**src/rtl/triple_arbiter.sv**
```systemverilog
// triple_arbiter: round-robin arbiter that shares one registered 3x datapath
// (result = a + (a << 1)) among NUM_REQ valid/ready requesters. Each accepted
// operand goes IDLE -> CALC -> RESP and comes back tagged with its requester ID.
// Optional feature: define TRIPLE_ARB_CNT_EN to add the 8-bit done_count output,
// which counts completed response handshakes and wraps 255 -> 0.
module triple_arbiter #(
  parameter int NUM_REQ = 4,
  parameter int ID_W    = 2,
  parameter int A_W     = 4,
  parameter int R_W     = A_W + 2
) (
  input  logic                   clk,
  input  logic                   rst_n,
  input  logic [NUM_REQ-1:0]     req_valid,
  input  logic [NUM_REQ*A_W-1:0] req_a,
  output logic [NUM_REQ-1:0]     req_ready,
  output logic                   rsp_valid,
  input  logic                   rsp_ready,
  output logic [ID_W-1:0]        rsp_id,
  output logic [R_W-1:0]         rsp_result,
  output logic                   busy
`ifdef TRIPLE_ARB_CNT_EN
  ,
  output logic [7:0]             done_count
`endif
);

  typedef enum logic [1:0] {IDLE, CALC, RESP} state_t;

  localparam logic [ID_W-1:0] LAST_ID = ID_W'(NUM_REQ - 1);

  state_t          state, state_next;
  logic [ID_W-1:0] rr_ptr;
  logic [ID_W-1:0] id_reg;
  logic [ID_W-1:0] grant_id;
  logic            grant_any;
  logic [A_W-1:0]  a_reg;
  logic [R_W-1:0]  result_reg;
  logic            accept;
  logic            rsp_fire;
  int              scan_idx;
  logic [ID_W-1:0] scan_id;

  // Round-robin search: first valid requester at or above rr_ptr, wrapping.
  always_comb begin
    grant_any = 1'b0;
    grant_id  = '0;
    scan_idx  = 0;
    scan_id   = '0;
    for (int k = 0; k < NUM_REQ; k++) begin
      scan_idx = int'(rr_ptr) + k;
      if (scan_idx >= NUM_REQ) scan_idx = scan_idx - NUM_REQ;
      scan_id = scan_idx[ID_W-1:0];
      if (!grant_any && req_valid[scan_id]) begin
        grant_any = 1'b1;
        grant_id  = scan_id;
      end
    end
  end

  assign accept   = (state == IDLE) && grant_any;
  assign rsp_fire = (state == RESP) && rsp_ready;

  // State register.
  always_ff @(posedge clk or negedge rst_n) begin
    if (!rst_n) state <= IDLE;
    else        state <= state_next;
  end

  // Next-state logic: one pass through the datapath per accepted request.
  always_comb begin
    state_next = state;
    unique case (state)
      IDLE:    if (accept) state_next = CALC;
      CALC:    state_next = RESP;
      RESP:    if (rsp_fire) state_next = IDLE;
      default: state_next = IDLE;
    endcase
  end

  // Output logic: the grant strobe is only visible in IDLE and never during reset.
  always_comb begin
    req_ready = '0;
    if ((state == IDLE) && rst_n && grant_any) req_ready[grant_id] = 1'b1;
    rsp_valid  = (state == RESP);
    busy       = (state != IDLE);
    rsp_id     = id_reg;
    rsp_result = result_reg;
  end

  // Operand capture, pointer advance and the registered tripler.
  always_ff @(posedge clk or negedge rst_n) begin
    if (!rst_n) begin
      a_reg      <= '0;
      id_reg     <= '0;
      rr_ptr     <= '0;
      result_reg <= '0;
    end else begin
      if (accept) begin
        a_reg  <= req_a[grant_id*A_W +: A_W];
        id_reg <= grant_id;
        rr_ptr <= (grant_id == LAST_ID) ? '0 : grant_id + ID_W'(1);
      end
      if (state == CALC) result_reg <= R_W'(a_reg) + (R_W'(a_reg) << 1);
    end
  end

`ifdef TRIPLE_ARB_CNT_EN
  // Completed-response counter, wraps naturally at 8 bits.
  always_ff @(posedge clk or negedge rst_n) begin
    if (!rst_n)        done_count <= '0;
    else if (rsp_fire) done_count <= done_count + 8'd1;
  end
`endif

endmodule

```
**config.mk**
```make
export PLATFORM = asap7
export DESIGN_NAME = triple_arbiter
export DESIGN_NICKNAME = d
export VERILOG_FILES = /design/src/rtl/triple_arbiter.sv
export SDC_FILE = /design/constraint.sdc
export NUM_CORES = 1
export LEC_CHECK = 0
export BUFFER_PORTS_ARGS = -buffer_cell BUFx4_ASAP7_75t_R
export CORE_MARGIN = 1
export CORE_UTILIZATION = 35
export CORNER = WC
export CTS_BUF_LIST = BUFx16f_ASAP7_75t_R
export DETAILED_ROUTE_END_ITERATION = 10
export PLACE_DENSITY_LB_ADDON = 0.08
export SYNTH_ARGS = -nofsm -noshare
export SYNTH_HDL_FRONTEND = slang
export SYNTH_SLANG_ARGS = --single-unit
```
**constraint.sdc**
```tcl
# times in ps, capacitances in fF
create_clock -name clk -period 380 [get_ports clk]
set_clock_uncertainty 5 [all_clocks]
set_input_delay 76 -clock clk [delete_from_list [all_inputs] [get_ports clk]]
set_output_delay 76 -clock clk [all_outputs]
set_load 1 [all_outputs]
```
==> run_results.csv, run 1 <==
group,metric,value,unit
route,drc_errors,0,
cts,cts-root-buf,"BUFx16f",
critical_path,crit_path_max_fanout,6,
timing,drv_slew,0,
global_route,grt_usage,0.0536,
finish,nNetsFinal,211,
route,first_iter_violations,4,
cts,cts.clk_slew.worst_paths,13,ps
route,first_pass_iters,2,
route,vias,1235,
finish,areaGrowthSynthToFinish,44.9,%
critical_path,cp.required,299,ps
yosys,synth_area,16.3,µm²
critical_path,worstSetupPathType,"flip-flop to output port",
global_route,grt_first_pass_wirelength,524,µm
yosys,async_reset_ff_frac,1.00,
cts,clockBufferDepth,2,
timing,tns,-418,ps
outcome,outcome,"complete, but fails checks",
cts,clkLatencyLatePin,50,ps
finish,drive_gt1_frac,0.503,
power,ir_drop,2.53,mV
timing,setup_violations,9,
die,die_width,8.82,µm
yosys,synth_flop_cell,"DFFASRHQNx1",
yosys,yosys_warnings,1,
power,p_leak,245,nW
die,rows,24,
finish,num_antenna_cells,0,
yosys,synth_cell_types,27,
finish,layoutNonFillerInstCount,235,
yosys,yosys_register_bits,16,
cts,cts_made_buffers,3,
global_route,grt_max_degree,21,
cts,cts.sinks,16,
timing,hold_viol_final,0,
finish,ff_latch_area,6.07,µm²
power,powerDensity,14000,nW/µm²
placement,post-dp-hpwl,268,µm
cts,h-tree-depth,1,
critical_path,cp-start-kind,"flip-flop",
critical_path,crit_family,"flip-flops",
finish,fillerInstances,273,
timing,rsz0062_at_grt,"yes",
yosys,syn_avg_cell_area,0.133,µm²
route,finalWirelength,315,µm
critical_path,crit_path_max_incr_delay,116,ps
critical_path,worstPathArrival,383,ps
timing,period_needed,464,ps
route,vias_per_cell,5.26,
outcome,violations,"negative setup slack",
die,core,43.7,µm²
min_path,hold_path_class,"input pin to asynchronous set/reset pin",
die,initial_core_util,0.372,
finish,multi_input_area,8.28,µm²
cts,cts_hold_buf,0,
die,boundaryPins,37,
flow_run,maxCapViolCount,0,
critical_path,crit_path_end_kind,"output port",
timing,relSlewSlack,0.738,
critical_path,cp_cell_sequence,"AND3x1 -> AO221x1 -> AOI21x1 -> AND4x1 -> BUFx4f",
finish,largest_register_ffs,6,
global_route,grt_overflow,0,
placement,gp_congestion,0.484,
placement,dp_cells,228,
die,fp.dieH,8.82,µm
timing,worstMarginPinSlew,83.7,ps
route,ant_nets,0,
yosys,syn_inst,122,
route,wire_per_inst,1.34,µm
timing,max_freq,2150,MHz
die,die-area,77.7,µm²
timing,post-route-period-util,1.22,
critical_path,slowest_stage,"DFFASRHQNx1",
critical_path,crit_buf_inv,1,
global_route,grt_pass1_vias,1228,
timing,setup_slack,-84.1,ps
placement,portBuffers,36,
yosys,synth-seq-area-share,0.373,
cts,cts_tree,"done",
[placed cells by master (no fill, tap or decap)]
| cell type | instances |
|---|---|
| XNOR2x2 | 3 |
| BUFx2 | 17 |
| AO22x1 | 4 |
| BUFx4f | 4 |
| BUFx4 | 32 |
| AOI221x1 | 1 |
| AND2x4 | 1 |
| OA21x2 | 7 |
| OR2x2 | 3 |
| BUFx6f | 1 |
| NAND3x1 | 1 |
| INVx2 | 2 |
| NAND2x1 | 10 |
| OR4x1 | 1 |
| DFFASRHQNx1 | 16 |
| INVx1 | 17 |
| OA211x2 | 6 |
| AOI21x1 | 2 |
| BUFx16f | 3 |
| NOR2x1 | 3 |
| OR3x1 | 3 |
| AO211x2 | 1 |
| AND4x1 | 4 |
| TIEHIx1 | 16 |
| AO21x1 | 6 |
| AND3x1 | 2 |
| OAI21x1 | 2 |
| BUFx3 | 2 |
| AND2x2 | 12 |
| AO221x1 | 5 |
[Yosys cell counts, types with 2 or more instances]
| master | n | area share |
|---|---|---|
| NAND2x1 | 10 | 0.054 |
| AOI21x1 | 2 | 0.014 |
| AND3x1 | 2 | 0.011 |
| OAI21x1 | 2 | 0.014 |
| OR3x1 | 3 | 0.016 |
| OR2x2 | 3 | 0.016 |
| DFFASRHQNx1 | 16 | 0.37 |
| AO22x1 | 4 | 0.032 |
| AND4x1 | 4 | 0.025 |
| NOR2x1 | 3 | 0.016 |
| BUFx3 | 4 | 0.022 |
| OA21x2 | 7 | 0.044 |
| AND2x2 | 13 | 0.070 |
| XNOR2x2 | 3 | 0.030 |
| AO21x1 | 6 | 0.032 |
| OA211x2 | 6 | 0.043 |
| AO221x1 | 5 | 0.045 |
| BUFx6f | 4 | 0.036 |
| INVx1 | 17 | 0.046 |
[logic make-up after synthesis]
logic type	Yosys count	share of synthesized area
other	1	0.00269
DFF	16	0.373
buffers and inverters	28	0.118
AOI/OAI and AO/OA	34	0.252
and+or+nand+nor	40	0.224
xor gates and xnor gates	3	0.0296
[per-layer routing]
layer	vias up	routed length (µm)	GRT usage
M1	523	-	-
M2	646	115	0.0976
M3	50	160	0.114
M4	16	26	0.0261
M5	0	13	0.0239
M6	0	0	0
M7	-	0	0
[cell type report]
cell class                      instances  share of cell area
Inverter                               18              0.0340
Timing Repair Buffer                   56               0.225
Sequential cell                        16               0.257
Tie cell                               16              0.0297
Multi-Input combinational cell         77               0.351
Clock inverter                          1             0.00248
Tap cell                               48              0.0594
Clock buffer                            3              0.0408
[timing repair]
action,in CTS,in global routing
pin swaps,4,2
setup buffers,2,1
endpoints found under the setup margin,9,9
gates resized for setup,4,0
[worst register-to-register path, delay by kind of cell, from the launching register on]
| kind | cells | stage delay (ps) |
|---|---|---|
| simple gates | 1 | 38 |
| buf+inv | 1 | 35 |
| compound gates | 4 | 196 |
| flops | 1 | 116 |
[path summary, 6_finish.rpt]
check                         startpoint       endpoint  slack (ps)  cells past startpoint
hold / removal                     rst_n       state[1]          34                      1
hold reg to reg            rsp_result[4]  rsp_result[4]          79                      1
min in group clk               rsp_ready       state[1]          68                      3
setup / recovery               rr_ptr[1]   req_ready[2]         -84                      5
max in group asynchronous          rst_n       a_reg[2]         317                      1
setup reg to reg               rr_ptr[1]       a_reg[0]         -21                      6
[through the flow]
step	power (mW)	setup WS (ps)	instance area, µm²	hold WS [ps]	utilization
2_1_floorplan	0.241	-13.0	17.0	42.8	-
3_3_place_gp	0.267	-38.6	22.3	79.0	0.509
3_5_place_dp	0.269	-40.4	22.3	79.8	0.509
4_1_cts	0.331	-82.7	23.5	34.8	0.537
5_1_grt	0.344	-92.6	23.6	34.5	0.539
6_report	0.330	-84.1	23.6	34.0	0.539
[power breakdown]
group	internal [mW]	switching, mW
registers	0.0714	0.0164
logic	0.107	0.0754
clock network	0.0431	0.0162
Note: power is estimated with default switching activity, not from simulation.
==> inputs of run 2 (changes only) <==
Settings changed: CORE_MARGIN 1 to 2, GPL_TIMING_DRIVEN set to 0.
==> run 2 against run 1 <==
  * The flow still finishes with violations (negative setup slack)
  * Clock power fell by 3.5%
  * Die area rose by 51%
  * Sequential cell count did not move
  * First-iteration DRC count rose to 4.0 times the previous value
  * Utilization rose by 1.3 points
  * Sequential power fell by 4.2%
  * Total power rose by 9.1%
  * Wire length rose by 7.9%
  * Cell area rose by 2.5%
  * Via count rose by 0.97%
  * Non-clock buffer count rose by 1
  * Hold slack improved by 0.071 ps
==> run_results.csv, run 2 (synthesized netlist as in run 1, its figures left out) <==
group,metric,value,unit
power,p_leak,259,nW
finish,largest_register_ffs,6,
timing,rsz0062_at_grt,"yes",
timing,relSlewSlack,0.738,
timing,drv_slew,0,
global_route,grt_pass1_vias,1187,
timing,setup_slack,-89.8,ps
finish,drive_gt1_frac,0.503,
critical_path,worstSetupPathType,"flip-flop to output port",
placement,place_ws,-84.6,ps
global_route,grt_first_pass_wirelength,546,µm
route,finalWirelength,340,µm
critical_path,crit_path_max_incr_delay,116,ps
critical_path,crit_path_max_fanout,6,
critical_path,worstPathArrival,389,ps
die,die_width,10.8,µm
die,rows,24,
critical_path,cp.depth,5,
critical_path,crit_end,"req_ready[0]",
finish,layoutNonFillerInstCount,235,
timing,post-route-period-util,1.24,
timing,worstMarginPinSlew,83.9,ps
critical_path,slowest_stage,"DFFASRHQNx1",
timing,max_freq,2130,MHz
cts,clkLatencyLatePin,49,ps
cts,cts_made_buffers,3,
critical_path,rrSetupSlack,-73,ps
die,fp.dieH,10.8,µm
power,powerDensity,14900,nW/µm²
timing,timing.hold.ws,34.1,ps
timing,tns,-708,ps
finish,final_area,24.1,µm²
global_route,m3_usage,0.0746,
min_path,hold_path_class,"input pin to asynchronous set/reset pin",
global_route,grt_util_m4,0.0212,
finish,areaGrowthSynthToFinish,48.5,%
critical_path,rr_startpoint,"rr_ptr[1]",
die,initial_core_util,0.372,
finish,nNetsFinal,212,
cts,cts_tree,"done",
outcome,outcome,"complete, but fails checks",
critical_path,worstReg2RegEnd,"a_reg[3]",
timing,hold_viol_final,0,
outcome,violations,"negative setup slack",
global_route,use_m2,0.0677,
cts,cts-root-buf,"BUFx16f",
global_route,grt_max_degree,21,
cts,h-tree-depth,1,
placement,dp_cells,221,
critical_path,crit_family,"flip-flops",
finish,mostFrequentLayoutCells,"BUFx4, INVx1, DFFASRHQNx1, TIEHIx1, AND2x2",
critical_path,cp_cell_sequence,"OA211x2 -> OAI21x1 -> BUFx3 -> AND4x1 -> BUFx4f",
critical_path,crit_path_end_kind,"output port",
global_route,grt_overflow,0,
finish,fillerInstances,249,
flow_run,maxCapViolCount,0,
finish,final_core_utilization,0.552,
critical_path,crit_buf_inv,2,
placement,gp_congestion,0.491,
route,ant_nets,0,
die,core,43.7,µm²
global_route,grt_usage,0.0369,
timing,period_needed,470,ps
placement,placed_area,22.0,µm²
finish,num_antenna_cells,0,
cts,cts.clk_slew.worst_paths,13,ps
die,boundaryPins,37,
cts,cts.sinks,16,
critical_path,worstRegToRegCells,8,
route,vias_per_cell,5.31,
global_route,grt_busiest_layer,"M3",
route,wire_per_inst,1.45,µm
power,totalPowerFinal,0.360,mW
cts,cts_hold_buf,0,
placement,post-dp-hpwl,292,µm
placement,portBuffers,36,
power,ir_drop,3.11,mV
die,die-area,117,µm²
route,vias,1247,
route,first_iter_violations,16,
finish,layout_commonest_cell,"BUFx4",
route,first_pass_iters,2,
route,drc_errors,0,
cts,clockBufferDepth,2,
timing,setup_violations,11,
critical_path,cp-start-kind,"flip-flop",
critical_path,cp.required,299,ps
critical_path,startpoint,"rr_ptr[1]",
## run 2: cell count changes in the layout (fill, tap and decap cells not counted)
| cell | change |
|---|---|
| BUFx2 | -8 |
| BUFx3 | +4 |
| BUFx6f | +4 |
| OR2x2 | -2 |
| OR2x6 | +2 |
| BUFx4f | +1 |
| INVx2 | -1 |
## run 2: layout make-up
class,count,area [µm²],area share
plain buffers,10,1.12,0.0465
clock buffers,3,0.962,0.0399
inverters,18,0.802,0.0332
multi-input cells,77,8.46,0.350
flip-flops and latches,16,6.07,0.251
well taps,48,1.40,0.0580
tie cells,16,0.700,0.0290
repair buffers,47,4.64,0.192
## run 2: power breakdown
part           internal [mW]  switching [mW]  leakage (nW)  total [mW]
clock                 0.0426          0.0147          21.2      0.0573
sequential            0.0714          0.0126          40.6      0.0841
combinational          0.134          0.0849           197       0.219
total                  0.248           0.112           259       0.360
## run 2: what timing repair did
action / in CTS / in global routing
hold endpoints to repair: 0 / 0
setup buffers: 6 / 5
gates resized for setup: 6 / 5
pin swaps: 1 / 3
setup endpoints to repair: 10 / 11
## run 2: per-layer routing
| layer | wire length, µm | vias up |
|---|---|---|
| M4 | 36 | 17 |
| M5 | 16 | 0 |
| M2 | 125 | 652 |
| M1 | - | 524 |
| M3 | 162 | 54 |
| M6 | 0 | 0 |
| M7 | 0 | - |
## run 2: worst min path at each step
stage | start | endpoint | slack (ps) | depth (start not counted)
2_1_floorplan | rst_n | a_reg[0] | 43 | 0
3_3_place_gp | rsp_result[4] | rsp_result[4] | 79 | 1
3_5_place_dp | rsp_result[4] | rsp_result[4] | 80 | 1
4_1_cts | rst_n | rsp_id[0] | 35 | 1
5_1_grt | rst_n | state[0] | 35 | 1
6_report | rst_n | state[0] | 34 | 1
==> inputs of run 3 (changes only) <==
Settings changed: CORE_MARGIN 2 to not set.
==> run 3 against run 2 <==
  * The flow still finishes with violations (negative setup slack)
  * Clock-buffer cell count unchanged
  * Clock power grew 4.0%
  * Cell area increased by 0.60%
  * First-iteration DRC count rose by 19%
  * Critical path depth stayed put
  * Wire length is 10% lower
  * Fmax decreased by 0.94%
  * Combinational power barely moved
  * Register-to-register slack worse by 5 ps
  * Global-route usage increased by 1.5 points
  * Setup slack worse by 4.4 ps
  * Hold slack got worse by 0.21 ps
  * Largest power group unchanged
==> run_results.csv, run 3 (synthesized netlist as in run 1, its figures left out) <==
group,metric,value,unit
timing,period_needed,474,ps
outcome,violations,"negative setup slack",
timing,hold_viol_final,0,
finish,nNetsFinal,212,
route,ant_nets,0,
global_route,grt_usage,0.0515,
min_path,hold_path_class,"input pin to asynchronous set/reset pin",
critical_path,cp-start-kind,"flip-flop",
timing,tns,-765,ps
power,p_switching,0.114,mW
route,vias_per_cell,5.36,
critical_path,worstSetupPathType,"flip-flop to output port",
power,ir_drop,2.95,mV
critical_path,crit_family,"flip-flops",
cts,clkLatencyLatePin,50,ps
outcome,outcome,"complete, but fails checks",
cts,cts_made_buffers,3,
global_route,grt_max_degree,21,
power,powerDensity,15000,nW/µm²
finish,areaGrowthSynthToFinish,49.4,%
critical_path,cp.depth,5,
critical_path,crit_buf_inv,2,
global_route,grt_pass1_vias,1242,
global_route,grt_first_pass_wirelength,511,µm
critical_path,rr_startpoint,"rr_ptr[1]",
finish,final_core_utilization,0.555,
route,wl_m2,108,µm
finish,num_antenna_cells,0,
placement,gp_congestion,0.482,
critical_path,crit_path_max_incr_delay,117,ps
die,fp.dieH,8.82,µm
timing,relSlewSlack,0.734,
placement,post-dp-hpwl,253,µm
timing,setup_slack,-94.3,ps
cts,clockBufferDepth,2,
critical_path,slowest_stage,"DFFASRHQNx1",
global_route,grt_overflow,0,
critical_path,cp_cell_sequence,"OA211x2 -> OAI21x1 -> BUFx3 -> AND4x1 -> BUFx4f",
critical_path,startpoint,"rr_ptr[1]",
route,wl_m3,150,µm
power,p_leak,262,nW
critical_path,worstRegToRegCells,8,
route,vias,1265,
cts,cts-root-buf,"BUFx16f",
finish,drive_gt1_frac,0.511,
die,initial_core_util,0.372,
finish,largest_register_ffs,6,
finish,mostFrequentLayoutCells,"BUFx4, INVx1, DFFASRHQNx1, TIEHIx1, AND2x2",
route,finalWirelength,305,µm
power,totalPowerFinal,0.364,mW
timing,rsz0062_at_grt,"yes",
die,boundaryPins,37,
critical_path,worstPathArrival,393,ps
critical_path,cp.required,299,ps
timing,max_freq,2110,MHz
power,swShare,0.313,
route,wire_per_inst,1.29,µm
cts,h-tree-depth,1,
finish,layout_commonest_cell,"BUFx4",
die,die_width,8.82,µm
route,drc_errors,0,
cts,cts.sinks,16,
power,p_comb_frac,0.605,
route,first_pass_iters,3,
timing,worstMarginPinSlew,85.2,ps
placement,portBuffers,36,
power,p_int,0.250,mW
timing,drv_slew,0,
finish,layoutNonFillerInstCount,236,
critical_path,crit_path_max_fanout,6,
route,wl_m4,31,µm
flow_run,maxCapViolCount,0,
route,first_iter_violations,19,
power,pwr-share-clk,0.164,
die,die-area,77.7,µm²
cts,cts.clk_slew.worst_paths,14,ps
timing,post-route-period-util,1.25,
critical_path,crit_path_end_kind,"output port",
die,rows,24,
timing,setup_violations,11,
die,core,43.7,µm²
cts,cts_tree,"done",
placement,dp_cells,221,
power,p_seq_frac,0.231,
==> run 3: power groups by stage <==
stage | clock [mW] | combinational, mW | sequential, mW
CTS | 0.0602 | 0.213 | 0.0847
floorplan | 0 | 0.157 | 0.0835
global placement | 0 | 0.197 | 0.0851
detailed placement | 0 | 0.199 | 0.0855
finish | 0.0596 | 0.220 | 0.0841
global route | 0.0620 | 0.231 | 0.0855
==> run 3: per-layer routing <==
metal / GRT usage / share of wire / vias up
M7: 0 / 0 / -
M6: 0 / 0 / 0
M5: 0.0256 / 0.046 / 0
M4: 0.0277 / 0.10 / 16
M3: 0.103 / 0.49 / 56
M2: 0.0960 / 0.35 / 668
M1: - / - / 525
==> run 3: cell type report <==
type	count	area [µm²]
tap	48	1.40
buffer	10	1.12
fill	260	19.4
timing repair buffer	47	4.71
tie	16	0.700
inverter	18	0.802
clock buffer	3	0.962
sequential	16	6.07
clock inverter	1	0.0583
multi-input combinational	77	8.47
==> run 3: worst paths after layout <==
check	to	slack, ps
worst max-delay path	req_ready[2]	-94
worst min-delay path	state[1]	34
worst max register to register	a_reg[3]	-78
worst min register to register	rsp_result[4]	79
max in group asynchronous	a_reg[2]	314
min in group clk	state[1]	68
==> run 3: stage by stage <==
step | worst slack, ps | hold slack (ps) | cell area (µm²)
after floorplan | -13.0 | 42.8 | 17.0
after global placement | -81.8 | 79.2 | 22.0
after detailed placement | -80.6 | 79.7 | 22.0
after CTS | -103 | 34.9 | 23.8
after global routing | -107 | 35.0 | 24.3
final | -94.3 | 33.9 | 24.3
==> run 3: repair_timing <==
item / 4_1_cts / 5_1_grt
resized for setup: 9 / 7
cloned: 0 / 0
hold buffers: 0 / 0
pin swaps: 2 / 2
setup buffers: 7 / 6
setup endpoints to repair: 10 / 11
